`config.mk`:
```
export PLATFORM = asap7
export DESIGN_NAME = mem_access
export DESIGN_NICKNAME = d
export VERILOG_FILES = /design/src/rtl/mem_access.sv
export SDC_FILE = /design/constraint.sdc
export NUM_CORES = 1
export LEC_CHECK = 0
export CORE_MARGIN = 1
export CORE_UTILIZATION = 40
export CORNER = WC
export CTS_CLUSTER_DIAMETER = 5
export CTS_CLUSTER_SIZE = 28
export DETAILED_ROUTE_END_ITERATION = 12
export DONT_BUFFER_PORTS = 1
export GPL_ROUTABILITY_DRIVEN = 0
export MAX_ROUTING_LAYER = M5
export PLACE_DENSITY_LB_ADDON = 0.25
export REMOVE_ABC_BUFFERS = 1
export SETUP_SLACK_MARGIN = 40.0
export SYNTH_ARGS = -nofsm -noshare
export SYNTH_HDL_FRONTEND = slang
export SYNTH_SLANG_ARGS = --single-unit
```
`constraint.sdc`:
```
# times in ps, capacitances in fF
create_clock -name clk -period 2520 [get_ports clk]
set_clock_uncertainty 20 [all_clocks]
set_input_delay 126 -clock clk [delete_from_list [all_inputs] [get_ports clk]]
set_output_delay 126 -clock clk [all_outputs]
set_load 5 [all_outputs]
```
`src/rtl/mem_access.sv`:
```
// Memory-access stage: aligns stores, extracts loads, runs the dmem req/ack handshake
// and presents one registered writeback result per instruction.
module mem_access #(
  parameter int unsigned MAX_WAIT = 255
) (
  input  logic        clk,
  input  logic        rst,
  input  logic        in_valid,
  input  logic [31:0] alu_result,
  input  logic [31:0] rs2_w,
  input  logic        zero,
  input  logic [31:0] PC_sum,
  input  logic        mem_read,
  input  logic        mem_write,
  input  logic [2:0]  funct3,
  input  logic        branch,
  input  logic [4:0]  rd_in,
  input  logic        reg_write_in,
  output logic        stall,
  output logic        dmem_req,
  output logic        dmem_we,
  output logic [31:0] dmem_addr,
  output logic [31:0] dmem_wdata,
  output logic [3:0]  dmem_be,
  input  logic [31:0] dmem_rdata,
  input  logic        dmem_ack,
  output logic        wb_valid,
  output logic [31:0] wb_data,
  output logic [4:0]  wb_rd,
  output logic        wb_reg_write,
  output logic        pc_src,
  output logic [31:0] branch_target,
  output logic        misalign_fault,
  output logic        bus_fault
);

  typedef enum logic {IDLE, BUS} state_t;

  state_t      state, state_n;
  logic [15:0] cnt, cnt_n;
  logic        req_n, we_n, wb_valid_n, wb_rw_n, pc_src_n, mis_n, bf_n;
  logic [31:0] addr_n, wdata_n, wb_data_n, bt_n;
  logic [3:0]  be_n;
  logic [4:0]  wb_rd_n;
  // Pending-access context kept for load extraction and the writeback of the held instruction
  logic [1:0]  p_off, p_off_n;
  logic [2:0]  p_f3, p_f3_n;
  logic        p_load, p_load_n, p_rw, p_rw_n;
  logic [4:0]  p_rd, p_rd_n;

  logic        legal;
  logic [1:0]  off;
  logic [3:0]  be_st;
  logic [31:0] wd_st, shifted, ext;

  assign stall = (state == BUS);
  assign off   = alu_result[1:0];

  always_comb begin
    legal = 1'b0;
    be_st = 4'b1111;
    wd_st = rs2_w;
    unique case (funct3[1:0])
      2'b00: begin legal = 1'b1;        be_st = 4'b0001 << off; wd_st = {4{rs2_w[7:0]}};  end
      2'b01: begin legal = !off[0];     be_st = 4'b0011 << off; wd_st = {2{rs2_w[15:0]}}; end
      2'b10: begin legal = (off == 2'b00); end
      default: legal = 1'b0;
    endcase
    if (mem_write && funct3[2]) legal = 1'b0;
  end

  always_comb begin
    shifted = dmem_rdata >> {p_off, 3'b000};
    unique case (p_f3[1:0])
      2'b00:   ext = {{24{!p_f3[2] && shifted[7]}},  shifted[7:0]};
      2'b01:   ext = {{16{!p_f3[2] && shifted[15]}}, shifted[15:0]};
      default: ext = shifted;
    endcase
  end

  always_comb begin
    state_n    = state;
    cnt_n      = cnt;
    req_n      = dmem_req;
    we_n       = dmem_we;
    addr_n     = dmem_addr;
    wdata_n    = dmem_wdata;
    be_n       = dmem_be;
    wb_valid_n = 1'b0;
    wb_data_n  = wb_data;
    wb_rd_n    = wb_rd;
    wb_rw_n    = 1'b0;
    pc_src_n   = 1'b0;
    bt_n       = branch_target;
    mis_n      = 1'b0;
    bf_n       = 1'b0;
    p_off_n    = p_off;
    p_f3_n     = p_f3;
    p_load_n   = p_load;
    p_rw_n     = p_rw;
    p_rd_n     = p_rd;
    unique case (state)
      IDLE: begin
        if (in_valid) begin
          bt_n    = PC_sum;
          wb_rd_n = rd_in;
          if (!(mem_read || mem_write)) begin
            wb_valid_n = 1'b1;
            wb_data_n  = alu_result;
            wb_rw_n    = reg_write_in;
            pc_src_n   = branch && zero;
          end else if (!legal) begin
            wb_valid_n = 1'b1;
            wb_data_n  = alu_result;
            mis_n      = 1'b1;
          end else begin
            state_n  = BUS;
            cnt_n    = '0;
            req_n    = 1'b1;
            we_n     = mem_write;
            addr_n   = {alu_result[31:2], 2'b00};
            be_n     = mem_write ? be_st : 4'b0000;
            wdata_n  = mem_write ? wd_st : '0;
            p_off_n  = off;
            p_f3_n   = funct3;
            p_load_n = !mem_write;
            p_rw_n   = reg_write_in;
            p_rd_n   = rd_in;
          end
        end
      end
      BUS: begin
        // An ack arriving in the timeout cycle completes normally
        if (dmem_ack) begin
          state_n    = IDLE;
          req_n      = 1'b0;
          wb_valid_n = 1'b1;
          wb_rd_n    = p_rd;
          wb_rw_n    = p_load && p_rw;
          wb_data_n  = p_load ? ext : {dmem_addr[31:2], p_off};
        end else if (cnt == 16'(MAX_WAIT - 1)) begin
          state_n    = IDLE;
          req_n      = 1'b0;
          wb_valid_n = 1'b1;
          wb_rd_n    = p_rd;
          wb_data_n  = {dmem_addr[31:2], p_off};
          bf_n       = 1'b1;
        end else begin
          cnt_n = cnt + 16'd1;
        end
      end
      default: state_n = IDLE;
    endcase
  end

  always_ff @(posedge clk or posedge rst) begin
    if (rst) begin
      state          <= IDLE;
      cnt            <= '0;
      dmem_req       <= 1'b0;
      dmem_we        <= 1'b0;
      dmem_addr      <= '0;
      dmem_wdata     <= '0;
      dmem_be        <= '0;
      wb_valid       <= 1'b0;
      wb_data        <= '0;
      wb_rd          <= '0;
      wb_reg_write   <= 1'b0;
      pc_src         <= 1'b0;
      branch_target  <= '0;
      misalign_fault <= 1'b0;
      bus_fault      <= 1'b0;
      p_off          <= '0;
      p_f3           <= '0;
      p_load         <= 1'b0;
      p_rw           <= 1'b0;
      p_rd           <= '0;
    end else begin
      state          <= state_n;
      cnt            <= cnt_n;
      dmem_req       <= req_n;
      dmem_we        <= we_n;
      dmem_addr      <= addr_n;
      dmem_wdata     <= wdata_n;
      dmem_be        <= be_n;
      wb_valid       <= wb_valid_n;
      wb_data        <= wb_data_n;
      wb_rd          <= wb_rd_n;
      wb_reg_write   <= wb_rw_n;
      pc_src         <= pc_src_n;
      branch_target  <= bt_n;
      misalign_fault <= mis_n;
      bus_fault      <= bf_n;
      p_off          <= p_off_n;
      p_f3           <= p_f3_n;
      p_load         <= p_load_n;
      p_rw           <= p_rw_n;
      p_rd           <= p_rd_n;
    end
  end

endmodule
```
==> results.txt, run 1 <==
The area of placed instances came out at 145 sq um. The global-route usage over all layers is 0.129. Summed over all nets, the switching power comes to about 88 uW.

The fraction of power consumed by sequential logic came out at 0.369. The clock latency on the worst-skew pair is 129 ps. After synthesis, the mean cell area works out to 0.136 sq um. The share of total power dissipated in combinational logic is 0.386.

The worst setup path is captured at a register. The maximum number of pins on one net before global-route repair is 87. The fraction of final layout cells sized beyond drive strength 1 is 0.306. Yosys attributes the largest share of cell area to DFFASRHQNx1_ASAP7_75t_R, OA21x2_ASAP7_75t_R, AO21x1_ASAP7_75t_R. The count of nets after finishing is 1383. The critical path data arrival time is 790 ps. The run finished with clean final reports. The cell total after placement is 1259. The worst-case register-to-register setup slack is 1799 ps.

The remaining global-route overflow is 0. The number of nets with antenna violations after routing came out at 0. The routed length per instance came out at 2.58 um. The starting density of the core is 0.407. The internal power consumption came out at 127 uW.

The fraction of registers with async set or reset after synthesis is 1.00. The synthesized instance count came out at 1022. The maximum clock frequency came out at around 1.4 GHz. Summing all non-filler instances in the final layout gives an area of 158 sq um. The cell area after technology mapping came out at between 100 and 150 sq um. The leakage power total came out at 1420 nW.

The worst hold slack after final layout is between 8 and 9 ps. Before antenna repair, the detailed router went through 4 iterations. By startpoint and endpoint, the worst setup path is classified as reg2reg.

The area of the placeable core came out at 342 sq um. Setup violations remaining at the end of the flow were counted as 0. The final non-filler cell total is 1387.

The minimum clock period after layout is 721 ps. Summed over all instances, the cell type with the most area after synthesis is DFFASRHQNx1_ASAP7_75t_R. The die outline area is 427 sq um. The floorplan row count is 68. The count of antenna diodes in the layout is 0. The number of library cell types mapped by synthesis came out at 35.

The top-level I/O count is 290. The final setup TNS is 0 ps. The worst hold path belongs to the class in2reg.

The DRC violation count after routing came out at 0. The clock-pin slew of the registers on the worst-case setup and hold paths came out at between 20 and 30 ps. The cell sitting at the root of the clock tree is a BUFx4_ASAP7_75t_R. The total of warnings raised by yosys is 1. The ratio of routed vias to standard cells came out at roughly 7.4. Among all flip-flop cells after synthesis, the most frequent one is DFFASRHQNx1_ASAP7_75t_R.

The clock passes through at most 2 buffers. The area growth from synthesis to layout is 13.2%. The max-cap violation count came out at 0. The max-slew headroom at the worst pin is 0.130. Of the total power, the clock network draws 0.245. The width of the die is 20.7 um. The die is 20.7 um tall. The global-route wire length before repair came out at 5260 um. STA classifies the critical path startpoint as a register. The via count of the first global-routing pass came out at 9201. The layout filler cell count is around 1800. The via total after detailed routing is 10204. The TritonCTS sink count is 171. The final layout contains routed wiring with a total length of 3570 um. Of the total power, the share spent switching nets is 0.406. Dividing the final minimum period by the clock period gives 0.286. The start of the worst register-to-register path is stall. The violation count after the first detailed-route iteration is 301. TritonCTS built the clock tree. The CTS buffer count is 17. The share of synthesized area occupied by flip-flops and latches is 0.465. Synthesis inferred 171 register bits. The detailed-placement wirelength estimate is 2490 um.

The fraction of post-synthesis cell area in the top cell type by area is 0.465. The level count of the clock H-tree came out at 4. At the end of the flow the core is filled with cells to 0.461. Setup repair after global routing left no endpoint under its margin. The amount of wire on M3 after detailed routing is between 1500 and 2000 um. For the pin with the worst max-slew slack, the measured transition is 279 ps. The required time of the worst setup path came out at 2589 ps. The beginning of the worst hold path is rd_in[0]. The power per cell area is 1370 nW/um^2. The worst setup path startpoint is stall.

For this block, wires on M2 add up to between 1000 and 1500 um. The number of setup buffers added after CTS is 0. Input and output buffers added on the ports amount to 0.

The max-slew violation total from the final report came out at 0. The number of failing hold endpoints at the final stage is 0. The routed length on M4 came out at 505 um. Along the worst path, the maximum fanout reaches 42. The maximum vdd ir drop is 0.000465 V.
power groups by stage:
| stage | Sequential, mW | Clock (mW) | Combinational, mW |
|---|---|---|---|
| after CTS | 0.0796 | 0.0534 | 0.0826 |
| after floorplan | 0.0818 | 0 | 0.0711 |
| final | 0.0797 | 0.0528 | 0.0832 |
| after global routing | 0.0804 | 0.0556 | 0.0869 |
| after detailed placement | 0.0808 | 0 | 0.0807 |
| after global placement | 0.0806 | 0 | 0.0804 |
through the flow:
step | worst slack, ps | power, mW
6_report | 1799 | 0.216
5_1_grt | 1779 | 0.223
4_1_cts | 1815 | 0.216
3_5_place_dp | 1734 | 0.162
3_3_place_gp | 1749 | 0.161
2_1_floorplan | 1263 | 0.153
path summary, 6_finish.rpt:
path,endpoint,depth (start not counted)
max,wb_data[3],6
max reg2reg,wb_data[3],6
min reg2reg,wb_data[4],1
min in group asynchronous,branch_target[2],2
max in group asynchronous,wb_data[14],3
min,p_rd[0],3
cell usage after synthesis (2+ instances only):
master                     n
AOI22x1_ASAP7_75t_R       16
OR4x1_ASAP7_75t_R          4
AND2x2_ASAP7_75t_R        50
BUFx3_ASAP7_75t_R          3
AOI221x1_ASAP7_75t_R       2
OR2x2_ASAP7_75t_R         44
OA211x2_ASAP7_75t_R       20
BUFx6f_ASAP7_75t_R         7
NOR2x1_ASAP7_75t_R        11
AO22x1_ASAP7_75t_R         9
OAI21x1_ASAP7_75t_R       22
DFFASRHQNx1_ASAP7_75t_R  171
AND3x1_ASAP7_75t_R        43
NAND2x1_ASAP7_75t_R       37
AO211x2_ASAP7_75t_R        2
OA21x2_ASAP7_75t_R       116
AND4x1_ASAP7_75t_R         5
AO21x1_ASAP7_75t_R       133
AO221x1_ASAP7_75t_R       28
INVx1_ASAP7_75t_R        165
AOI21x1_ASAP7_75t_R       26
BUFx2_ASAP7_75t_R         72
OR3x1_ASAP7_75t_R         24
layout by cell type, fill, tap and decap left out, drive strengths merged, types with 2 or more instances in the layout:
cell type	n
OR3	24
OR2	44
AND4	5
BUF	128
DFFASRHQN	171
CKINVDC	3
OA211	20
OA21	116
OAI21	22
NAND2	37
AND3	44
OR4	4
INV	175
TIELO	2
NOR2	11
AO22	9
AOI21	26
AO21	133
AO211	2
AOI221	2
AOI22	16
AO221	28
AND2	51
TIEHI	171
cells by family (layout without fill, tap and decap cells):
kind of cell           after synthesis  after routing  share of synthesized area
XOR/XNOR                             2              2                    0.00230
AO/OA/AOI/OAI                      378            378                      0.291
AND/OR/NAND/NOR                    221            221                      0.140
flip-flops                         171            171                      0.465
other                                2            173                   0.000628
buffers and inverters              248            306                      0.101
area by class of cell:
type | instances | area (sq um) | share of cell area
Sequential cell | 171 | 64.8 | 0.411
Multi-Input combinational cell | 601 | 60.4 | 0.383
Timing Repair Buffer | 109 | 8.09 | 0.0513
Tie cell | 173 | 7.57 | 0.0480
Inverter | 165 | 7.29 | 0.0462
Tap cell | 136 | 3.97 | 0.0251
Clock buffer | 19 | 3.65 | 0.0231
Clock inverter | 13 | 1.95 | 0.0124
worst max-delay path, stage by stage, from the launching register on:
cell,delay [ps]
DFFASRHQNx1_ASAP7_75t_R,147
BUFx3_ASAP7_75t_R,120
INVx2_ASAP7_75t_R,110
BUFx2_ASAP7_75t_R,97
OA211x2_ASAP7_75t_R,82
OR3x1_ASAP7_75t_R,51
OAI21x1_ASAP7_75t_R,15
sequential cells by signal, summed over array words and instances, names as in the netlist:
signal	flops
dmem_wdata	32
wb_data	32
dmem_we	1
pc_src	1
wb_valid	1
p_off	2
wb_rd	5
wb_reg_write	1
dmem_req	1
stall	1
p_rw	1
p_rd	5
bus_fault	1
cnt	16
p_load	1
misalign_fault	1
dmem_be	4
branch_target	32
p_f3	3
dmem_addr	30
per-layer routing:
layer	track usage	part of all wire
M6	-	0
M7	-	0
M3	0.175	0.44
M4	0.0579	0.14
M5	0.0427	0.060
M2	0.217	0.36
timing repair:
item / in CTS / in global routing
endpoints found under the hold margin: 142 / 42
hold buffers: 55 / 41
resized for setup: 0 / 0
No activity file was read; power rests on OpenSTA's default activity.
==> inputs of run 2 (changes only) <==
--- a/config.mk
+++ b/config.mk
@@ -5,6 +5,7 @@
 export SDC_FILE = /design/constraint.sdc
 export NUM_CORES = 1
 export LEC_CHECK = 0
+export ABC_AREA = 1
 export CORE_MARGIN = 1
 export CORE_UTILIZATION = 40
 export CORNER = WC
==> constraint.sdc (replaced) <==
# times in ps, capacitances in fF
create_clock -name clk -period 630 [get_ports clk]
set_clock_uncertainty 20 [all_clocks]
set_input_delay 31.5 -clock clk [delete_from_list [all_inputs] [get_ports clk]]
set_output_delay 31.5 -clock clk [all_outputs]
set_load 5 [all_outputs]
==> run 2 against run 1 <==
Via count up 31%. Critical endpoint is now dmem_be[1]. Critical path depth is 1 higher. Design area rose by 31%. Largest power group unchanged. Die area up 6.4%. Sequential power rose to 3.7 times the previous value. First-iteration DRC count fell by 35%. Highest routed layer unchanged.
==> results.txt, run 2 <==
The routed length on M4 came to 513 um (+1.6%). The TritonCTS sink count came to 171 (unchanged). The required time of the worst setup path came out at 708 ps (-1881 ps).

The largest registers in the layout are branch_target (32), dmem_wdata (32), wb_data (32). The max-slew headroom at the worst pin is 0.00479 (-0.125). The fraction of the core area covered by cells at the end of the flow was 0.561 (+0.100). The share of synthesized area occupied by flip-flops and latches came out at 0.434 (-0.0307). The maximum vdd ir drop came out at 0.00176 V (+280%). The width of the die came out at 21.3 um (+3.1%). The remaining global-route overflow came out at 0 (unchanged). The fraction of the mapped netlist area in simple logic gates is 0.209 (+0.0682).

The area of the placeable core came out at 370 sq um (+8.0%). The amount of wire on M3 after detailed routing came out at 2070 um (+32%). The fraction of final layout cells sized beyond drive strength 1 came out at 0.399 (+0.0925).

The global-route wire length before repair is 6000 um (+14%). The length of the first detailed-routing pass in iterations came out at 3 (-1). The via total after detailed routing came out at 13359 (+31%). The maximum number of buffers from clock root to sink is 2 (unchanged).

The adder-cell area share of the yosys netlist came out at 0 (unchanged). The largest stage delay on the critical path came out at 127 ps (-20 ps). The fraction of post-synthesis cell area in the top cell type by area is 0.434 (-0.0307). Leaving out fill and tap cells, the most frequent cells in the layout are BUFx2_ASAP7_75t_R, INVx1_ASAP7_75t_R, DFFASRHQNx1_ASAP7_75t_R, TIEHIx1_ASAP7_75t_R, AO21x1_ASAP7_75t_R. The average cell area after synthesis came out at 0.131 sq um (-4.2%). The die outline height came out at 21.3 um (+3.1%). The ratio of routed vias to standard cells came out at 6.53 (-11%). The post-CTS setup-driven buffer insertion count was 0 (unchanged). The number of library cell types mapped by synthesis was 33 (-5.7%). The DRC violation count after routing is 0 (unchanged).

The maximum clock frequency is 1.73 GHz (+25%). The slowest stage of the critical path belongs to the cell DFFASRHQNx1_ASAP7_75t_R. The most used flip-flop cell after synthesis is DFFASRHQNx1_ASAP7_75t_R.

The setup slack of the critical path after layout is 53.3 ps (-1745 ps). The final setup violation count came to 0 (unchanged). The slew at the pin closest to its max-slew limit came out at 318 ps (+39.9 ps). The number of failing hold endpoints at the final stage came to 0 (unchanged). The post-detailed-routing wire length is 4330 um (+21%). The minimum clock period after layout came out at 577 ps (-145 ps). The area of placed instances came out at 158 sq um (+8.5%). The sum of buffers and inverters on the critical path came out at 3 (unchanged).

The total of warnings raised by yosys came out at 1 (unchanged). The clock latency on the worst-skew pair came to 131 ps (+2 ps). The max-slew violation total from the final report is 0 (unchanged). The violation count after the first detailed-route iteration is 197 (-35%).

The count of antenna diodes in the layout came to 0 (unchanged). The number of nets with antenna violations after routing is 0 (unchanged). The CTS tree is done. The worst hold slack after final layout is 3.90 ps (-5.01 ps). The clock-pin slew of the registers on the worst-case setup and hold paths came out at 28 ps (about the same). The minimum setup slack after placement is 93.0 ps (-1641 ps).

The launching element type of the critical path is a register. The worst setup path is of the reg2reg kind. The area overhead of the layout relative to synthesis came out at 39.0%. The via count of the first global-routing pass came out at 11085 (+20%).

The quantity of I/O buffers inserted on ports is 0 (unchanged). The power per cell area came out at 4650 nW/um^2 (+240%). The maximum number of pins on one net before global-route repair is 76 (-13%). The commonest cells after synthesis are INVx1_ASAP7_75t_R, DFFASRHQNx1_ASAP7_75t_R, AO21x1_ASAP7_75t_R. The count of nets after finishing came out at 2036 (+47%). The total power came out at 964 uW (+350%). The global-route usage over all layers came to 0.136 (+0.00747).

The share of the synthesized netlist area taken by xor and xnor gates was 0.00645 (+0.00415). The root buffer cell chosen for the clock tree is BUFx4_ASAP7_75t_R. The top-level I/O count is 290 (unchanged). The cell total after placement is 1409 (+12%). The cell area after technology mapping was 149 sq um (+7.1%). The library cell used most frequently in the layout, excluding fill and tap cells, is BUFx2_ASAP7_75t_R. The critical path data arrival time is 654 ps (-135 ps). By area, the combinational part of the netlist is dominated by compound AO/OA/AOI/OAI gates. The worst setup path is captured at a register. Yosys instantiated no cell more often than INVx1_ASAP7_75t_R. The run finished with clean final reports. The final setup TNS is 0 ps (unchanged). The synthesized-area fraction occupied by ao, oa, aoi and oai cells was 0.251 (-0.0404). The fraction of the cycle the final worst path needs came to 0.915 (+0.629). The cell area after layout is 207 sq um (+31%). The floorplan row count is 71 (+4.4%). The die outline area is 454 sq um (+6.4%). The level count of the clock H-tree came to 4 (unchanged). Among cell families on the critical path, the largest total delay comes from simple AND/OR/NAND/NOR gates.

The CTS buffer count is 17 (unchanged). The routed length per instance is 2.12 um (-18%). The critical path goes through AND2x2, INVx2, NOR2x2, NAND2x2, BUFx6f, AO22x1, BUFx2. The register bit count reported by yosys is 171 (unchanged). The M2 routed wirelength after detailed routing is 1520 um (+19%). The leakage power total came to 2050 nW (+44%). Sorting the synthesized cells by area gives the leading types as DFFASRHQNx1_ASAP7_75t_R, AO21x1_ASAP7_75t_R, NAND2x1_ASAP7_75t_R. The largest area contributor in the netlist is DFFASRHQNx1_ASAP7_75t_R.

The synthesized instance count is 1142 (+12%). The maximum fanout encountered on the critical timing path is 60 (+43%). The min-delay analysis places its worst path in the category in2reg. The final non-filler cell total came out at 2046 (+48%). The detailed-placement wirelength estimate is 2710 um (+8.9%). The starting density of the core came to 0.404 (-0.00366). The max-cap violation count is 0 (unchanged).

The fraction of registers with async set or reset after synthesis is 1.00 (unchanged). Setup repair after global routing left no endpoint under its margin.
-- run 2: what timing repair did --
item / CTS / global route
setup endpoints to repair: 0 / 9
hold buffers: 292 / 313
endpoints found under the hold margin: 213 / 132
-- run 2: routing by layer --
layer	vias up	GRT usage	part of all wire
M7	-	-	0
M1	4990	-	-
M5	0	0.0404	0.052
M4	192	0.0448	0.12
M2	7150	0.231	0.35
M6	0	-	0
M3	1027	0.200	0.48
-- run 2: logic make-up (layout without fill, tap and decap cells) --
group                  Yosys count  in the layout
flip-flops                     171            171
AND/OR/NAND/NOR                337            337
other                            2            173
AO/OA/AOI/OAI                  347            347
XOR/XNOR                         6              6
buffers and inverters          279            870
-- run 2: tightest hold or removal path, stage by stage --
cell,delay [ps]
BUFx2_ASAP7_75t_R,22
NOR2x1_ASAP7_75t_R,29
INVx1_ASAP7_75t_R,23
AO21x1_ASAP7_75t_R,33
AO21x1_ASAP7_75t_R,29
NAND2x1_ASAP7_75t_R,11
-- run 2: worst paths after layout --
check,start,end,slack [ps],depth (start not counted)
setup / recovery,stall,dmem_be[1],53,7
hold / removal,mem_read,dmem_req,4,6
setup reg to reg,stall,dmem_be[1],53,7
hold reg to reg,dmem_req,dmem_req,77,2
max in group asynchronous,rst,wb_data[16],464,7
min in group asynchronous,rst,wb_data[7],28,6
-- run 2: layout make-up --
class                      instances  area, sq um
tap                              142         4.14
clock buffer                      23         4.51
tie                              173         7.57
fill                            1881          162
inverter                         206         9.16
clock inverter                     9         1.11
multi-input combinational        690         69.5
timing repair buffer             632         46.7
sequential                       171         64.8
-- run 2: power breakdown --
part | total, mW | switching [mW] | internal [mW]
Combinational | 0.444 | 0.273 | 0.169
Clock | 0.224 | 0.101 | 0.123
Sequential | 0.297 | 0.0249 | 0.272
==> inputs of run 3 (changes only) <==
--- a/config.mk
+++ b/config.mk
@@ -6,7 +6,7 @@
 export NUM_CORES = 1
 export LEC_CHECK = 0
 export ABC_AREA = 1
-export CORE_MARGIN = 1
+export CORE_MARGIN = 3
 export CORE_UTILIZATION = 40
 export CORNER = WC
 export CTS_CLUSTER_DIAMETER = 5
@@ -14,6 +14,7 @@
 export DETAILED_ROUTE_END_ITERATION = 12
 export DONT_BUFFER_PORTS = 1
 export GPL_ROUTABILITY_DRIVEN = 0
+export HOLD_SLACK_MARGIN = 2.0
 export MAX_ROUTING_LAYER = M5
 export PLACE_DENSITY_LB_ADDON = 0.25
 export REMOVE_ABC_BUFFERS = 1
==> run 3 against run 2 <==
Utilization increased by 0.69 points. Total power increased by 0.47%. Register-to-register slack about the same. Clock-buffer cell count increased by 3. Worst hold slack got worse by 0.19 ps. Die area increased by 41%. Clock power decreased by 4%. Sequential power about the same. Largest power group unchanged.
==> results.txt, run 3 (synthesized netlist as in run 2, its figures left out) <==
The via count of the first global-routing pass is 10843 (-2.2%). The final setup violation count is 0 (unchanged). The cell area after layout is 207 sq um (-0.20%). The length of the first detailed-routing pass in iterations is 4 (+1). The number of failing hold endpoints at the final stage is 0 (unchanged). The maximum vdd ir drop came to 0.00176 V (-0.35%).

The area of the placeable core is 364 sq um (-1.4%). The clock latency on the worst-skew pair came to 130 ps (-2 ps). The CTS tree is done.

The quantity of I/O buffers inserted on ports came out at 0 (unchanged). The floorplan row count came out at 70 (-1.4%). The DRC violation count after routing is 0 (unchanged). The minimum setup slack after placement came out at 92.7 ps (-0.301 ps).

From synthesis to final layout, the design area changed by 38.8%. The maximum fanout encountered on the critical timing path is 38 (-37%). The critical path data arrival time came out at 654 ps (about the same). The fraction of the core area covered by cells at the end of the flow is 0.568 (+0.00690). The post-detailed-routing wire length is 5070 um (+17%).

The required time of the worst setup path is 707 ps (about the same). The fraction of the cycle the final worst path needs came out at 0.917 (+0.00154). The detailed-placement wirelength estimate came out at 3310 um (+22%). The maximum number of pins on one net before global-route repair came out at 77 (+1.3%). The clock-pin slew of the registers on the worst-case setup and hold paths was 24 ps (-4 ps). The max-slew violation total from the final report is 0 (unchanged). The top-level I/O count came to 290 (unchanged). The die outline area came out at 641 sq um (+41%).

Setup repair after global routing left no endpoint under its margin. The maximum clock frequency came out at 1.73 GHz (-0.17%). The TritonCTS sink count came out at 171 (unchanged). The die outline height came out at 25.3 um (+19%). The worst hold slack after final layout was 3.71 ps (-0.192 ps). The count of nets after finishing came to 2039 (+0.15%). The leakage power total was 2050 nW (about the same). The critical path is of the reg2reg type.

The minimum clock period after layout is 578 ps (+0.973 ps). In the layout the commonest cells are BUFx2_ASAP7_75t_R, INVx1_ASAP7_75t_R, DFFASRHQNx1_ASAP7_75t_R, TIEHIx1_ASAP7_75t_R, AO21x1_ASAP7_75t_R. The violation count after the first detailed-route iteration is 276 (+40%). The ratio of routed vias to standard cells came out at 6.65 (+1.8%). The path class of the tightest hold or removal check is in2reg.

The via total after detailed routing came out at 13596 (+1.8%). The maximum number of buffers from clock root to sink came to 2 (unchanged). The max-slew headroom at the worst pin came out at 0.246 (+0.241). The width of the die is 25.3 um (+19%). The routed length per instance came to 2.48 um (+17%). The number of nets with antenna violations after routing came out at 0 (unchanged).

The launching element type of the critical path is a register. The count of antenna diodes in the layout is 0 (unchanged). The total power was 969 uW (+0.47%). The level count of the clock H-tree is 4 (unchanged).

The power per cell area is 4680 nW/um^2 (+0.67%). The library cell used most frequently in the layout, excluding fill and tap cells, is BUFx2_ASAP7_75t_R. The remaining global-route overflow is 0 (unchanged). The flow ran to the end, and the final reports show no timing, DRC or antenna violations. In the final layout, the registers with the most flip-flops are branch_target (32), dmem_wdata (32), wb_data (32). The starting density of the core is 0.410 (+0.00577). The fraction of final layout cells sized beyond drive strength 1 is 0.399 (about the same). The CTS buffer count is 17 (unchanged). The worst setup path is captured at a register. The slew at the pin closest to its max-slew limit came to 241 ps (-77.2 ps). The tree is rooted in a BUFx4_ASAP7_75t_R. The global-route usage over all layers came out at 0.109 (-0.0274). The area of placed instances came out at 157 sq um (about the same). The setup slack of the critical path after layout is 52.4 ps (-0.973 ps). The global-route wire length before repair is 6660 um (+11%). The max-cap violation count is 0 (unchanged).
## run 3: cell types whose count changed in the layout (fill, tap and decap cells not counted)
cell	previous run	this run
CKINVDCx5p33_ASAP7_75t_R	1	0
BUFx6f_ASAP7_75t_R	5	4
BUFx10_ASAP7_75t_R	19	20
INVx6_ASAP7_75t_R	2	0
BUFx4f_ASAP7_75t_R	1	0
INVx4_ASAP7_75t_R	3	1
BUFx2_ASAP7_75t_R	621	625
BUFx3_ASAP7_75t_R	3	6
INVx5_ASAP7_75t_R	3	1
BUFx8_ASAP7_75t_R	4	3
BUFx5_ASAP7_75t_R	1	2
INVx3_ASAP7_75t_R	2	4
## run 3: worst paths after layout
check | start | endpoint | slack [ps] | cells after the start
worst max-delay path | stall | dmem_wdata[11] | 52 | 8
worst min-delay path | dmem_rdata[7] | wb_data[7] | 4 | 8
worst max register to register | stall | dmem_wdata[11] | 52 | 8
worst min register to register | p_load | p_load | 68 | 1
max in group asynchronous | rst | wb_data[18] | 480 | 6
min in group asynchronous | rst | dmem_we | 21 | 6
## run 3: repair_timing
action                                 4_1_cts  5_1_grt
setup buffers                                0        0
endpoints found under the hold margin      217      126
hold buffers                               289      320
## run 3: worst max-delay path, cell delays in order, from the launching register on
cell and delay, ps:
DFFASRHQNx1_ASAP7_75t_R 118, AND2x2_ASAP7_75t_R 50, INVx2_ASAP7_75t_R 19, NOR2x2_ASAP7_75t_R 20, BUFx2_ASAP7_75t_R 65, AND3x1_ASAP7_75t_R 47, BUFx2_ASAP7_75t_R 97, AO22x1_ASAP7_75t_R 62
BUFx2_ASAP7_75t_R 29
## run 3: stage by stage
| step | std cells | TNS [ps] |
|---|---|---|
| after floorplan | 1240 | -141238 |
| after global placement | 1406 | 0 |
| after detailed placement | 1406 | 0 |
| after CTS | 1725 | 0 |
| after global routing | 2045 | 0 |
| final | 2045 | 0 |
## run 3: layout make-up
class | instances | area, sq um
fillers | 1774 | 157
multi-input cells | 690 | 69.5
repair buffers | 635 | 46.9
clock inverters | 4 | 0.321
well taps | 140 | 4.08
flip-flops and latches | 171 | 64.8
tie cells | 173 | 7.57
inverters | 206 | 9.16
clock buffers | 26 | 4.75
## run 3: power breakdown
| part | total [mW] | leakage [nW] | internal [mW] | switching, mW |
|---|---|---|---|---|
| clock | 0.216 | 101 | 0.122 | 0.0936 |
| combinational | 0.457 | 1570 | 0.173 | 0.282 |
| sequential | 0.296 | 381 | 0.272 | 0.0238 |
## run 3: per-layer routing
layer | wire length (um) | global-route usage
M4 | 754 | 0.0529
M2 | 1620 | 0.168
M7 | 0 | -
M6 | 0 | -
M3 | 2390 | 0.157
M5 | 304 | 0.0348
